<file path="src/rtl/alu_pkg.sv">
// Shared constants for the ALU operand/writeback sequencer: opcodes, writeback
// selects and the sequencer state encoding.
package alu_pkg;

  localparam logic [4:0] OP_ZERO   = 5'b00000;
  localparam logic [4:0] OP_PASS_A = 5'b00100;
  localparam logic [4:0] OP_PASS_B = 5'b00101;
  localparam logic [4:0] OP_ADD    = 5'b01010;
  localparam logic [4:0] OP_SUB    = 5'b01011;
  localparam logic [4:0] OP_AND    = 5'b01100;
  localparam logic [4:0] OP_OR     = 5'b01101;
  localparam logic [4:0] OP_XOR    = 5'b01110;
  localparam logic [4:0] OP_MUL    = 5'b10000;
  localparam logic [4:0] OP_NOP    = 5'b11000;

  localparam logic [4:0] CTRL_IDLE     = OP_PASS_A;
  localparam logic [4:0] OP_LAST_LEGAL = 5'b11000;

  localparam logic [1:0] WB_NONE = 2'b00;
  localparam logic [1:0] WB_ACC  = 2'b01;
  localparam logic [1:0] WB_REG  = 2'b10;
  localparam logic [1:0] WB_BOTH = 2'b11;

  typedef enum logic [1:0] {
    ST_IDLE = 2'b00,
    ST_EXEC = 2'b01,
    ST_WB   = 2'b10
  } seq_state_e;

endpackage

</file>
<file path="src/rtl/alu_reg_bank.sv">
// Operand register bank: async read, writeback port plus external load port;
// the writeback port wins when both target the same register.
module alu_reg_bank #(
  parameter int DATA_W = 16,
  parameter int NREGS  = 8,
  parameter int RA_W   = 3
) (
  input  logic              clk,
  input  logic              rst,
  input  logic              wb_en,
  input  logic [RA_W-1:0]   wb_addr,
  input  logic [DATA_W-1:0] wb_data,
  input  logic              ld_en,
  input  logic [RA_W-1:0]   ld_addr,
  input  logic [DATA_W-1:0] ld_data,
  input  logic [RA_W-1:0]   rd_addr,
  output logic [DATA_W-1:0] rd_data
);

  logic [DATA_W-1:0] regs_q [NREGS];

  always_ff @(posedge clk) begin
    if (rst) begin
      for (int i = 0; i < NREGS; i++) regs_q[i] <= '0;
    end else begin
      for (int i = 0; i < NREGS; i++) begin
        if (wb_en && wb_addr == RA_W'(i))      regs_q[i] <= wb_data;
        else if (ld_en && ld_addr == RA_W'(i)) regs_q[i] <= ld_data;
      end
    end
  end

  assign rd_data = regs_q[rd_addr];

endmodule

</file>
<file path="src/rtl/alu_exec_seq.sv">
// Sequencer around the external combinational ALU: IDLE -> EXEC -> WB per
// command, feeding ALU operands and retiring the result to ACC and/or the bank.
module alu_exec_seq
  import alu_pkg::*;
#(
  parameter int DATA_W = 16,
  parameter int OP_W   = 5,
  parameter int NREGS  = 8,
  parameter int RA_W   = 3
) (
  input  logic              clk_100,
  input  logic              rst,
  input  logic              cmd_valid,
  output logic              cmd_ready,
  input  logic [OP_W-1:0]   cmd_op,
  input  logic [RA_W-1:0]   cmd_src,
  input  logic [RA_W-1:0]   cmd_dst,
  input  logic [1:0]        cmd_wb,
  input  logic              ld_en,
  input  logic [RA_W-1:0]   ld_addr,
  input  logic [DATA_W-1:0] ld_data,
  output logic [OP_W-1:0]   alu_ctrl,
  output logic [DATA_W-1:0] alu_b_bus,
  output logic [DATA_W-1:0] alu_acc,
  input  logic [DATA_W-1:0] alu_out,
  input  logic              alu_z,
  output logic [DATA_W-1:0] acc_q,
  output logic              z_flag,
  output logic              n_flag,
  output logic              done,
  output logic              err
);

  localparam logic [OP_W-1:0] CTRL_IDLE_W = OP_W'(CTRL_IDLE);
  localparam logic [OP_W-1:0] OP_NOP_W    = OP_W'(OP_NOP);
  localparam logic [OP_W-1:0] OP_LAST_W   = OP_W'(OP_LAST_LEGAL);

  seq_state_e        state_q;
  logic [OP_W-1:0]   op_q;
  logic [OP_W-1:0]   alu_ctrl_q;
  logic [RA_W-1:0]   src_q;
  logic [RA_W-1:0]   dst_q;
  logic [1:0]        wb_q;
  logic [DATA_W-1:0] res_q;
  logic              z_q;
  logic              cmd_ready_q;
  logic              done_q;
  logic              err_q;

  logic              cmd_fire;
  logic              cmd_illegal;
  logic              op_illegal;
  logic              op_commit;
  logic              wb_acc_en;
  logic              wb_reg_en;
  logic [DATA_W-1:0] acc_d;

  assign cmd_fire    = cmd_valid && cmd_ready_q;
  assign cmd_illegal = cmd_op > OP_LAST_W;
  assign op_illegal  = op_q > OP_LAST_W;
  // Only legal, non-NOP ops touch ACC, bank or flags.
  assign op_commit   = op_q < OP_NOP_W;

  always_comb begin
    wb_acc_en = 1'b0;
    wb_reg_en = 1'b0;
    if (state_q == ST_WB && op_commit) begin
      wb_acc_en = wb_q[0];
      wb_reg_en = wb_q[1];
    end
  end

  assign acc_d = wb_acc_en ? res_q : acc_q;

  alu_reg_bank #(
    .DATA_W (DATA_W),
    .NREGS  (NREGS),
    .RA_W   (RA_W)
  ) u_bank (
    .clk     (clk_100),
    .rst     (rst),
    .wb_en   (wb_reg_en),
    .wb_addr (dst_q),
    .wb_data (res_q),
    .ld_en   (ld_en),
    .ld_addr (ld_addr),
    .ld_data (ld_data),
    .rd_addr (src_q),
    .rd_data (alu_b_bus)
  );

  always_ff @(posedge clk_100) begin
    if (rst) begin
      state_q     <= ST_IDLE;
      op_q        <= '0;
      src_q       <= '0;
      dst_q       <= '0;
      wb_q        <= WB_NONE;
      alu_ctrl_q  <= CTRL_IDLE_W;
      res_q       <= '0;
      z_q         <= 1'b1;
      acc_q       <= '0;
      z_flag      <= 1'b1;
      n_flag      <= 1'b0;
      cmd_ready_q <= 1'b1;
      done_q      <= 1'b0;
      err_q       <= 1'b0;
    end else begin
      done_q <= 1'b0;
      err_q  <= 1'b0;
      acc_q  <= acc_d;
      unique case (state_q)
        ST_IDLE: begin
          if (cmd_fire) begin
            op_q        <= cmd_op;
            src_q       <= cmd_src;
            dst_q       <= cmd_dst;
            wb_q        <= cmd_wb;
            // Illegal opcodes never reach the ALU; it keeps passing A.
            alu_ctrl_q  <= cmd_illegal ? CTRL_IDLE_W : cmd_op;
            cmd_ready_q <= 1'b0;
            state_q     <= ST_EXEC;
          end
        end
        ST_EXEC: begin
          res_q      <= alu_out;
          z_q        <= alu_z;
          alu_ctrl_q <= CTRL_IDLE_W;
          done_q     <= 1'b1;
          err_q      <= op_illegal;
          state_q    <= ST_WB;
        end
        ST_WB: begin
          if (op_commit) begin
            z_flag <= z_q;
            n_flag <= res_q[DATA_W-1];
          end
          cmd_ready_q <= 1'b1;
          state_q     <= ST_IDLE;
        end
        default: begin
          alu_ctrl_q  <= CTRL_IDLE_W;
          cmd_ready_q <= 1'b1;
          state_q     <= ST_IDLE;
        end
      endcase
    end
  end

  assign cmd_ready = cmd_ready_q;
  assign done      = done_q;
  assign err       = err_q;
  assign alu_ctrl  = alu_ctrl_q;
  assign alu_acc   = acc_q;

endmodule
</file>
<file path="config.mk">
export PLATFORM = ihp-sg13g2
export DESIGN_NAME = alu_exec_seq
export DESIGN_NICKNAME = d
export VERILOG_FILES = /design/src/rtl/alu_pkg.sv /design/src/rtl/alu_reg_bank.sv /design/src/rtl/alu_exec_seq.sv
export SDC_FILE = /design/constraint.sdc
export NUM_CORES = 1
export LEC_CHECK = 0
export BUFFER_PORTS_ARGS = -buffer_cell sg13g2_buf_1
export CAP_MARGIN = 20
export CORE_ASPECT_RATIO = 0.75
export CORE_MARGIN = 25
export CORE_UTILIZATION = 51
export CTS_CLUSTER_DIAMETER = 80
export DETAILED_ROUTE_END_ITERATION = 12
export PLACE_DENSITY = 0.76
export SYNTH_ARGS = -nofsm -noshare
export SYNTH_HDL_FRONTEND = slang
export SYNTH_SLANG_ARGS = --single-unit
</file>
<file path="constraint.sdc">
create_clock -name clk_100 -period 1.7 [get_ports clk_100]
set_clock_uncertainty 0.1 [all_clocks]
set_input_delay 0.51 -clock clk_100 [delete_from_list [all_inputs] [get_ports clk_100]]
set_output_delay 0.51 -clock clk_100 [all_outputs]
set_load 0.005 [all_outputs]
</file>
# Yosys cells after proc, flatten, opt, wreduce, memory -nomap -nowiden
# Memories as Yosys holds them, arrays and structs flattened. A register that Yosys moved wholly into a read port is not among the register bits.
# Cells that the tools add are included.
[totals] latch_bits=0 wordCells=165 mem_bits_rw=128 rom_bits=0 register_bits=58 n_memories=1 output_inout_bits=58 inputBits=53
[classes] eq_ne=17 n_addsub=0 order_cmp=3 muxes=86 reduce_logical=26 bitwise=18 multipliers=0 div_mod_pow=0 shift=0
[mem_list] name="u_bank.regs_q" words=8 word_bits=16 read_ports=1 rd_ports_with_merged_regs=1 wr=8 line_no="alu_reg_bank.sv:20" source="logic [DATA_W-1:0] regs_q [NREGS];"
[op_table] cell="$mux 16" count=16
[op_table] cell="$mux 1" count=62
[op_table] cell="$eq 3x3->1 const B" count=8
[op_table] cell="$logic_and 1x1->1" count=18
[op_table] cell="$or 1x1->1" count=16
[op_table] cell="$eq 3x2->1 const B" count=4
[op_table] cell="$gt 5x5->1 const B" count=2
[op_table] cell="$mux 5" count=2
[op_table] cell="$pmux 5 s2" count=1
[op_table] cell="$reduce_and 2->1" count=4
[op_table] cell="$eq 3x1->1 const B" count=2
[op_table] cell="$logic_not 3->1" count=2
[op_table] cell="$mux 3" count=2
[op_table] cell="$lt 5x5->1 const B" count=1
[op_table] cell="$pmux 2 s2" count=1
[op_table] cell="$eq 2x1->1 const B" count=1
[op_table] cell="$eq 2x2->1 const B" count=1
[op_table] cell="$logic_not 2->1" count=1
[op_table] cell="$mux 2" count=1
[op_table] cell="$ne 2x2->1 const B" count=1
[op_table] cell="$not 1->1" count=2
[op_table] cell="$pmux 1 s2" count=1
[op_table] cell="$reduce_or 2->1" count=1

# Depth between registers and ports, before layout
# Gate-level depths: netlist of run 1.
[logic_depth] depth_word=9 depth_mapped=9 depth_no_buf=4

# Cells and area by module
# Synthesis of run 1 repeated with hierarchy kept, for this count alone.
[unflattened] hier_cells=1118 hier_area_um2=19236.8
[modules_own_cells] module="alu_reg_bank" area_per_inst_um2=14149.3 instances=1 seq_area_each_um2=6270.6 cells_each=841
[modules_own_cells] module="alu_exec_seq" area_per_inst_um2=5087.5 instances=1 seq_area_each_um2=2841.4 cells_each=277

# Worst setup path before layout of run 1
# No wires, ideal clock.
[synth_timing] path_type="reg2out" from="reg with a tool-made name" to="out alu_b_bus[0]" t_arrival_ns=0.919 stages_incl_launch_ff=5 path_slack_ns=0.171 required_ns=1.090 path_cell_list="dfrbpq_1 -> buf_1 -> buf_2 -> mux4_1 -> mux2_1"
[synth_rtl] element="to (decl)" line_no="alu_exec_seq.sv:23" source="output logic [DATA_W-1:0] alu_b_bus,"

==> impl_metrics.toml, run 1 <==
[layout]
fin_cells = 1489
drive_above_1_share_pct = 8.33
area_growth_pct = 19.6
antenna_cells = 0
nets = 1541

[worst_setup_path]
crit_type = "flop to output pin"
cp-end-kind = "output pin"
startpoint_type = "flop"
worstPathMaxFanout = 8
arrival_ns = 1.25
required_ns = 1.09

[route]
firstDrtPassIters = 6
vias = 9188
drtAntennaViolNets = 0
drt_wl_total_um = 45200
viasPerCell = 6.17
wl_metal3_um = 23500
wire_per_inst_um = 30.3
metal4WireLength_um = 1800
drc = 0
drt_iter0_markers = 493
wl_metal2_um = 19800

[yosys]
yosysTopAreaCellShare_pct = 48.3
ys_types = 30
yosys-top-cells-area = "dfrbpq_1, mux4_1, nand2_1, a21oi_1, mux2_1"
synth_top_area_cell = "dfrbpq_1"
syn_area_per_cell_sq_um = 17.1
synthTopCellsByCount = "dfrbpq_1, nand2_1, a21oi_1"
netlist_instances = 1118
syn_area_sq_um = 19200
yosys_most_used_dff = "dfrbpq_1"
yosysMostFrequentCell = "dfrbpq_1"
seq_area_frac_synth_pct = 48.3
synth-seq-cells = 189
yosysWarnings = 1

[place]
preCtsSetupSlack_ns = -0.0327
place_congestion = 0.538
dp.cells = 1435
hpwl_um = 36700
place.port_buffers = 110

[global_routing]
grt_pass1_vias = 9391
grt_start_max_net_pins = 17
antenna_found_initial = 0
grt_pass1_wl_um = 67900
grt_remaining_overflow = 0
grt_usage_pct = 9.79

[floorplanning]
rows = 44
die_w_um = 274
dieArea_sq_um = 59700
floorplan.initialDensity_pct = 51.6
die_h_um = 218
ios = 111
taps = 0
core_sq_um = 37100

[sta]
finalHoldViolations = 0
relSlewSlack_pct = 86.5
tightestPinTransition_ns = 0.338
drv_slew = 0
setup_viol = 16
min_period_ns = 1.86
drv_fanout = 1
setup_ws_ns = -0.163
fin_crit_sh_pct = 110
rsz0062_at_grt = "yes"
max_freq_ghz = 0.537

[clocking]
clock_sinks = 189
root_buffer = "buf_8"
clk_pin_slew_ns = 0.03
cts_tree = "done"
cts_buffers = 49
htreeDepth = 5
clock_latency_ns = 0.37
cts_max_path_buffers = 3
cts_hold_buf = 0

[power]
ir_worst_vdd_uv = 12900
power.density_nw_per_um2 = 488
leakagePower_nw = 1020

[run_status]
violations = "fanout limit, setup timing"
status = "finished, violations left"

[hold_path]
hp-class = "flop to flop"

[job]
drv_cap = 0
-- cell usage in the layout (no fill, tap or decap), drive strengths merged --
cell type  instances
nor2b              8
tiehi            189
a221oi            60
dfrbpq           189
nand2            168
o21ai             56
nor3               3
and4               5
a21oi            115
and3               2
inv               87
nand2b             3
nor2              11
buf              336
and2              24
mux2              49
nor4              15
mux4              32
nand3             95
nand4             25
nand3b             2
a22oi             15
-- flip-flops by register name, indices dropped and copies added (netlist names), named ones only --
register	flops
u_bank.regs_q	128
acc_q	16
res_q	16
alu_ctrl	5
op_q	5
dst_q	3
src_q	3
state_q	2
wb_q	2
cmd_ready	1
done	1
err	1
n_flag	1
z_flag	1
z_q	1
-- path summary, 6_finish.rpt --
check	from	end	slack, ns	cells past startpoint
worst max-delay path	flop	alu_b_bus[12]	-0.16	5
worst min-delay path	alu_ctrl[4]$_SDFFE_PP0P_	alu_ctrl[4]$_SDFFE_PP0P_	0.19	2
worst max register to register	state_q[1]$_SDFFE_PP0P_	u_bank.regs_q[3][1]$_SDFFCE_PN0P_	0.17	7
worst min register to register	alu_ctrl[4]$_SDFFE_PP0P_	alu_ctrl[4]$_SDFFE_PP0P_	0.19	2
-- layer usage --
| metal | vias up | global-route usage (%) | part of all wire (%) |
|---|---|---|---|
| Metal3 | 363 | 18.5 | 52 |
| Metal4 | 13 | 0.179 | 4.0 |
| Metal1 | 4647 | - | - |
| Metal5 | - | 0 | 0.19 |
| Metal2 | 4165 | 20.6 | 44 |
-- per-stage QoR --
step           setup TNS [ns]  hold slack [ns]  util, %  instance area (sq um)  total power [mW]
2_1_floorplan               0            0.170        -                  20500              6.77
3_3_place_gp          -0.0226            0.177     57.2                  21200              6.96
3_5_place_dp           -0.107            0.181     57.2                  21200              6.98
4_1_cts                 -2.42            0.180     61.6                  22900              11.2
5_1_grt                 -3.08            0.166     61.8                  22900              11.4
6_report                -1.97            0.194     61.8                  22900              11.2
-- cells by family after synthesis --
logic type	after synthesis	synth area share [%]
AO/OA/AOI/OAI	246	13.5
buffers and inverters	240	10.9
flip-flops	189	48.3
multiplexers	81	11.0
other	1	0.0379
AND/OR/NAND/NOR	361	16.2
-- worst max-delay path, cell delays in order (launching register included) --
cell,delay (ns)
dfrbpq_2,0.21
buf_8,0.11
buf_16,0.09
mux4_1,0.22
mux2_1,0.16
buf_1,0.09
-- where the power goes --
| part | internal [mW] | switching [mW] |
|---|---|---|
| clock | 2.80 | 1.41 |
| sequential | 6.17 | 0.0767 |
| combinational | 0.320 | 0.407 |
-- cell type report --
type | instances | area [sq um]
fill | 1887 | 14200
inverter | 84 | 457
sequential | 189 | 9260
tie | 189 | 1370
multi-input combinational | 688 | 7800
clock inverter | 3 | 16.3
clock buffer | 49 | 1500
timing repair buffer | 287 | 2510
-- timing repair --
item                                    in CTS  in global routing
endpoints found under the setup margin      16                 16
setup buffers                                1                  1
gates resized for setup                     12                 12
(Power assumes the default switching activity.)
==> inputs of run 2 (changes only) <==
--- a/config.mk
+++ b/config.mk
@@ -8,7 +8,7 @@
 export BUFFER_PORTS_ARGS = -buffer_cell sg13g2_buf_1
 export CAP_MARGIN = 20
 export CORE_ASPECT_RATIO = 0.75
-export CORE_MARGIN = 25
+export CORE_MARGIN = 22
 export CORE_UTILIZATION = 51
 export CTS_CLUSTER_DIAMETER = 80
 export DETAILED_ROUTE_END_ITERATION = 12
==> run 2 against run 1 <==
Compared with the run above:
- critical path depth stayed put
- largest power group unchanged
- worst setup slack improved by 0.0048 ns
- sequential power hardly changed
- count of clock-buffer cells in the layout did not move
- global-route usage grew 0.79 points
- sequential share of layout area hardly changed
- final area is essentially flat
- highest routed layer unchanged
- flip-flop and latch count is the same
- first-iteration DRC count is 35% higher
- register-to-register slack hardly changed
- wire length grew 0.58%
- the flow still finishes with violations (fanout limit, setup timing)
- via count fell by 1.0%
==> impl_metrics.toml, run 2 (synthesis results as in run 1) <==
[run_status]
status = "finished, violations left"
violations = "fanout limit, setup timing"

[sta]
max_freq_ghz = 0.538
fin_crit_sh_pct = 109
drv_slew = 0
whs_ns = 0.184
tightestPinTransition_ns = 0.364
min_period_ns = 1.86
setup_viol = 16
rsz0062_at_grt = "yes"
setup_ws_ns = -0.158
finalHoldViolations = 0
relSlewSlack_pct = 85.5
drv_fanout = 1

[layout]
drive_above_1_share_pct = 8.61
mostFrequentLayoutCells = "buf_1, tiehi, dfrbpq_1, nand2_1, a21oi_1"
reg_top3 = "u_bank.regs_q x128, acc_q x16, res_q x16"
antenna_cells = 0
area_growth_pct = 19.8
nets = 1538
final_common_cell = "buf_1"
top_register = "u_bank.regs_q"
fillers = 1893
fin_area_sq_um = 22900
largest_reg_flops = 128

[worst_setup_path]
arrival_ns = 1.25
cp-end-kind = "output pin"
cp_common_cell = "buf_1"
startpoint_type = "flop"
crit_type = "flop to output pin"
path_cells = "buf_8 -> buf_1 -> mux4_1 -> mux2_1 -> buf_1"
worstPathMaxFanout = 6
crit_family = "multiplexers"
cp_num_buf_inv = 3
critical_path.max_stage_delay_ns = 0.24
slowest_stage = "mux4_1"
required_ns = 1.09

[power]
swShare_pct = 17.1
ir_worst_vdd_uv = 10900
intPower_mw = 9.28
power.density_nw_per_um2 = 488
switchingPower_mw = 1.92
seq_power_share_pct = 55.8
leakagePower_nw = 1020
p_clk_share_pct = 37.8
comb_power_share_pct = 6.4

[place]
place_congestion = 0.559
hpwl_um = 36800
place_area_sq_um = 21300
place.port_buffers = 110

[route]
viasPerCell = 6.12
wire_per_inst_um = 30.6
drtAntennaViolNets = 0
drt_wl_total_um = 45400
firstDrtPassIters = 5
drc = 0
drt_iter0_markers = 665
vias = 9093

[clocking]
clock_sinks = 189
htreeDepth = 5
cts_buffers = 49
cts_max_path_buffers = 3
cts_hold_buf = 0
root_buffer = "buf_8"
clock_latency_ns = 0.37
cts_tree = "done"
clk_pin_slew_ns = 0.03

[floorplanning]
core_sq_um = 37200
rows = 44
ios = 111
die_w_um = 268
die_h_um = 212
dieArea_sq_um = 56700
taps = 0
floorplan.initialDensity_pct = 51.5

[hold_path]
hp-class = "flop to flop"

[global_routing]
grt_pass1_wl_um = 68200
grt_remaining_overflow = 0
grt_pass1_vias = 9486
antenna_found_initial = 0
grt_start_max_net_pins = 17
grt_usage_pct = 10.6

[job]
drv_cap = 0
## run 2: cell types whose count changed in the layout (fill, tap and decap cells not counted)
cell / change
buf_2: -4
buf_8: +10
dfrbpq_2: +1
buf_16: -3
dfrbpq_1: -1
buf_1: -6
## run 2: per-layer routing
metal / global-route usage [%] / wire length, um / vias to the layer above
Metal2: 21.6 / 19600 / 4191
Metal1: - / - / 4629
Metal4: 0.0847 / 1220 / 12
Metal5: 0.223 / 297 / -
Metal3: 20.4 / 24300 / 261
## run 2: worst paths after layout
| path | depth (start not counted) | slack (ns) | endpoint | from |
|---|---|---|---|---|
| hold / removal | 2 | 0.18 | alu_ctrl[4]$_SDFFE_PP0P_ | alu_ctrl[4]$_SDFFE_PP0P_ |
| hold reg to reg | 2 | 0.18 | alu_ctrl[4]$_SDFFE_PP0P_ | alu_ctrl[4]$_SDFFE_PP0P_ |
| setup / recovery | 5 | -0.16 | alu_b_bus[3] | flop |
| setup reg to reg | 7 | 0.18 | u_bank.regs_q[2][7]$_SDFFCE_PN0P_ | state_q[1]$_SDFFE_PP0P_ |
## run 2: cell type report
cell class	count	area (sq um)	area share [%]
sequential	189	9260	40.4
tie	189	1370	5.98
clock buffer	49	1500	6.55
inverter	84	457	1.99
clock inverter	3	16.3	0.0712
timing repair buffer	284	2530	11.0
multi-input combinational	688	7800	34.0
## run 2: worst register-to-register path, stage by stage (launching register included)
cell      delay (ns)
dfrbpq_1        0.22
nor2b_2         0.23
buf_1           0.16
nand4_1         0.11
buf_2           0.15
buf_1           0.17
a22oi_1         0.18
o21ai_1         0.09
## run 2: through the flow
| step | power, mW | TNS, ns | cells | setup WS [ns] | util, % |
|---|---|---|---|---|---|
| floorplan | 6.77 | 0 | 1306 | 0.171 | - |
| global placement | 6.97 | 0 | 1432 | 0.0673 | 57.3 |
| detailed placement | 6.98 | 0 | 1432 | 0.00365 | 57.3 |
| CTS | 11.2 | -2.84 | 1486 | -0.207 | 61.6 |
| global route | 11.5 | -3.21 | 1486 | -0.238 | 61.7 |
| finish | 11.2 | -2.09 | 1486 | -0.158 | 61.7 |
## run 2: what timing repair did
item | CTS | global route
gates resized for setup | 15 | 5
setup endpoints to repair | 16 | 16
setup buffers | 2 | 0
gates cloned | 0 | 0
## run 2: power by group through the flow
stage	clock, mW	combinational [mW]	sequential (mW)
global placement	0	0.678	6.29
finish	4.23	0.721	6.25
floorplan	0	0.522	6.25
global route	4.43	0.781	6.25
detailed placement	0	0.687	6.30
CTS	4.24	0.701	6.25
==> inputs of run 3 (changes only) <==
--- a/config.mk
+++ b/config.mk
@@ -13,6 +13,7 @@
 export CTS_CLUSTER_DIAMETER = 80
 export DETAILED_ROUTE_END_ITERATION = 12
 export PLACE_DENSITY = 0.76
+export RECOVER_POWER = 25
 export SYNTH_ARGS = -nofsm -noshare
 export SYNTH_HDL_FRONTEND = slang
 export SYNTH_SLANG_ARGS = --single-unit
==> run 3 against run 2 <==
Compared with the run above:
- largest cell class unchanged
- total power barely moved
- combinational power is essentially flat
- non-clock buffer count did not move
- final area is essentially flat
- critical path depth stayed put
- die area unchanged
- the flow still finishes with violations (fanout limit, setup timing)
- core utilization about the same
==> impl_metrics.toml, run 3 (synthesis results as in run 1) <==
[route]
drc = 0
viasPerCell = 6.13
vias = 9103
wire_per_inst_um = 30.6
drtAntennaViolNets = 0
drt_wl_total_um = 45400
drt_iter0_markers = 647
firstDrtPassIters = 5

[power]
ir_worst_vdd_uv = 10900
p_total_mw = 11.2
leakagePower_nw = 1020
power.density_nw_per_um2 = 489

[worst_setup_path]
slowest_stage = "mux4_1"
cp-end-kind = "output pin"
arrival_ns = 1.25
path_cells = "buf_8 -> buf_1 -> mux4_1 -> mux2_1 -> buf_1"
crit_type = "flop to output pin"
worstPathMaxFanout = 6
critical_path.max_stage_delay_ns = 0.24
cp_common_cell = "buf_1"
required_ns = 1.09
r2r-start = "state_q[1]$_SDFFE_PP0P_"
reg2reg_slack_ns = 0.05
startpoint_type = "flop"
worst_r2r_endpoint = "u_bank.regs_q[2][7]$_SDFFCE_PN0P_"
ff2ff_path_depth = 7

[sta]
setup_viol = 16
setup_ws_ns = -0.158
tns_ns = -2.09
rsz0062_at_grt = "yes"
drv_fanout = 1
whs_ns = 0.184
relSlewSlack_pct = 85.4
drv_slew = 0
min_period_ns = 1.86
max_freq_ghz = 0.538
finalHoldViolations = 0
fin_crit_sh_pct = 109
tightestPinTransition_ns = 0.366

[clocking]
clock_latency_ns = 0.37
clk_pin_slew_ns = 0.03
cts_tree = "done"
clock_sinks = 189
cts_buffers = 49
cts_hold_buf = 0
root_buffer = "buf_8"
htreeDepth = 5
cts_max_path_buffers = 3

[place]
place_congestion = 0.559
dp.cells = 1432
place_area_sq_um = 21300
hpwl_um = 36800
place.port_buffers = 110

[layout]
nets = 1538
antenna_cells = 0
final_common_cell = "buf_1"
area_growth_pct = 19.7
fin_cells = 1486
reg_top3 = "u_bank.regs_q x128, acc_q x16, res_q x16"
top_register = "u_bank.regs_q"
drive_above_1_share_pct = 8.28
fin_area_sq_um = 22900
mostFrequentLayoutCells = "buf_1, tiehi, dfrbpq_1, nand2_1, a21oi_1"
largest_reg_flops = 128

[run_status]
status = "finished, violations left"
violations = "fanout limit, setup timing"

[global_routing]
grt_usage_pct = 10.6
grt_start_max_net_pins = 17
grt_remaining_overflow = 0
grt_pass1_vias = 9486
grt_pass1_wl_um = 68200
antenna_found_initial = 0

[hold_path]
hold_end = "alu_ctrl[4]$_SDFFE_PP0P_"
hold_path.startpoint = "alu_ctrl[4]$_SDFFE_PP0P_"
hp-class = "flop to flop"
min_path_cells = 2

[job]
drv_cap = 0

[floorplanning]
dieArea_sq_um = 56700
die_w_um = 268
ios = 111
core_sq_um = 37200
floorplan.initialDensity_pct = 51.5
taps = 0
die_h_um = 212
rows = 44
run 3: power breakdown:
group | internal, mW | switching (mW)
sequential | 6.17 | 0.0782
clock | 2.80 | 1.44
combinational | 0.315 | 0.404
total | 9.28 | 1.92
run 3: worst max path at each step:
stage,endpoint
after floorplan,alu_b_bus[0]
after global placement,u_bank.regs_q[5][9]$_DFFE_PP_
after detailed placement,u_bank.regs_q[1][6]$_SDFFCE_PN0P_
after CTS,alu_b_bus[6]
after global routing,alu_b_bus[6]
final,alu_b_bus[3]
run 3: per-stage QoR:
| stage | utilization [%] | setup WS, ns |
|---|---|---|
| 2_1_floorplan | - | 0.171 |
| 3_3_place_gp | 57.3 | 0.0673 |
| 3_5_place_dp | 57.3 | 0.00365 |
| 4_1_cts | 61.6 | -0.207 |
| 5_1_grt | 61.6 | -0.238 |
| 6_report | 61.6 | -0.158 |
run 3: per-layer routing:
layer | global-route usage, % | wire (um)
Metal2 | 21.6 | 19600
Metal3 | 20.4 | 24300
Metal4 | 0.0847 | 1250
Metal5 | 0.223 | 295
run 3: critical path, delay by kind of cell, from the launching register on:
| family | cells | cell delay (ns) |
|---|---|---|
| multiplexers | 2 | 0.38 |
| buffers and inverters | 3 | 0.31 |
| flip-flops | 1 | 0.19 |
run 3: what timing repair did:
item                                   in CTS  in global routing
setup buffers                               2                  0
setup endpoints to repair                  16                 16
endpoints found under the hold margin       0                  0
resized for setup                          15                  5
run 3: area by class of cell:
| type | count | area, sq um |
|---|---|---|
| clock buffer | 49 | 1500 |
| clock inverter | 3 | 16.3 |
| fill | 1895 | 14300 |
| inverter | 84 | 457 |
| multi-input combinational | 688 | 7790 |
| sequential | 189 | 9260 |
| tie | 189 | 1370 |
| timing repair buffer | 284 | 2530 |
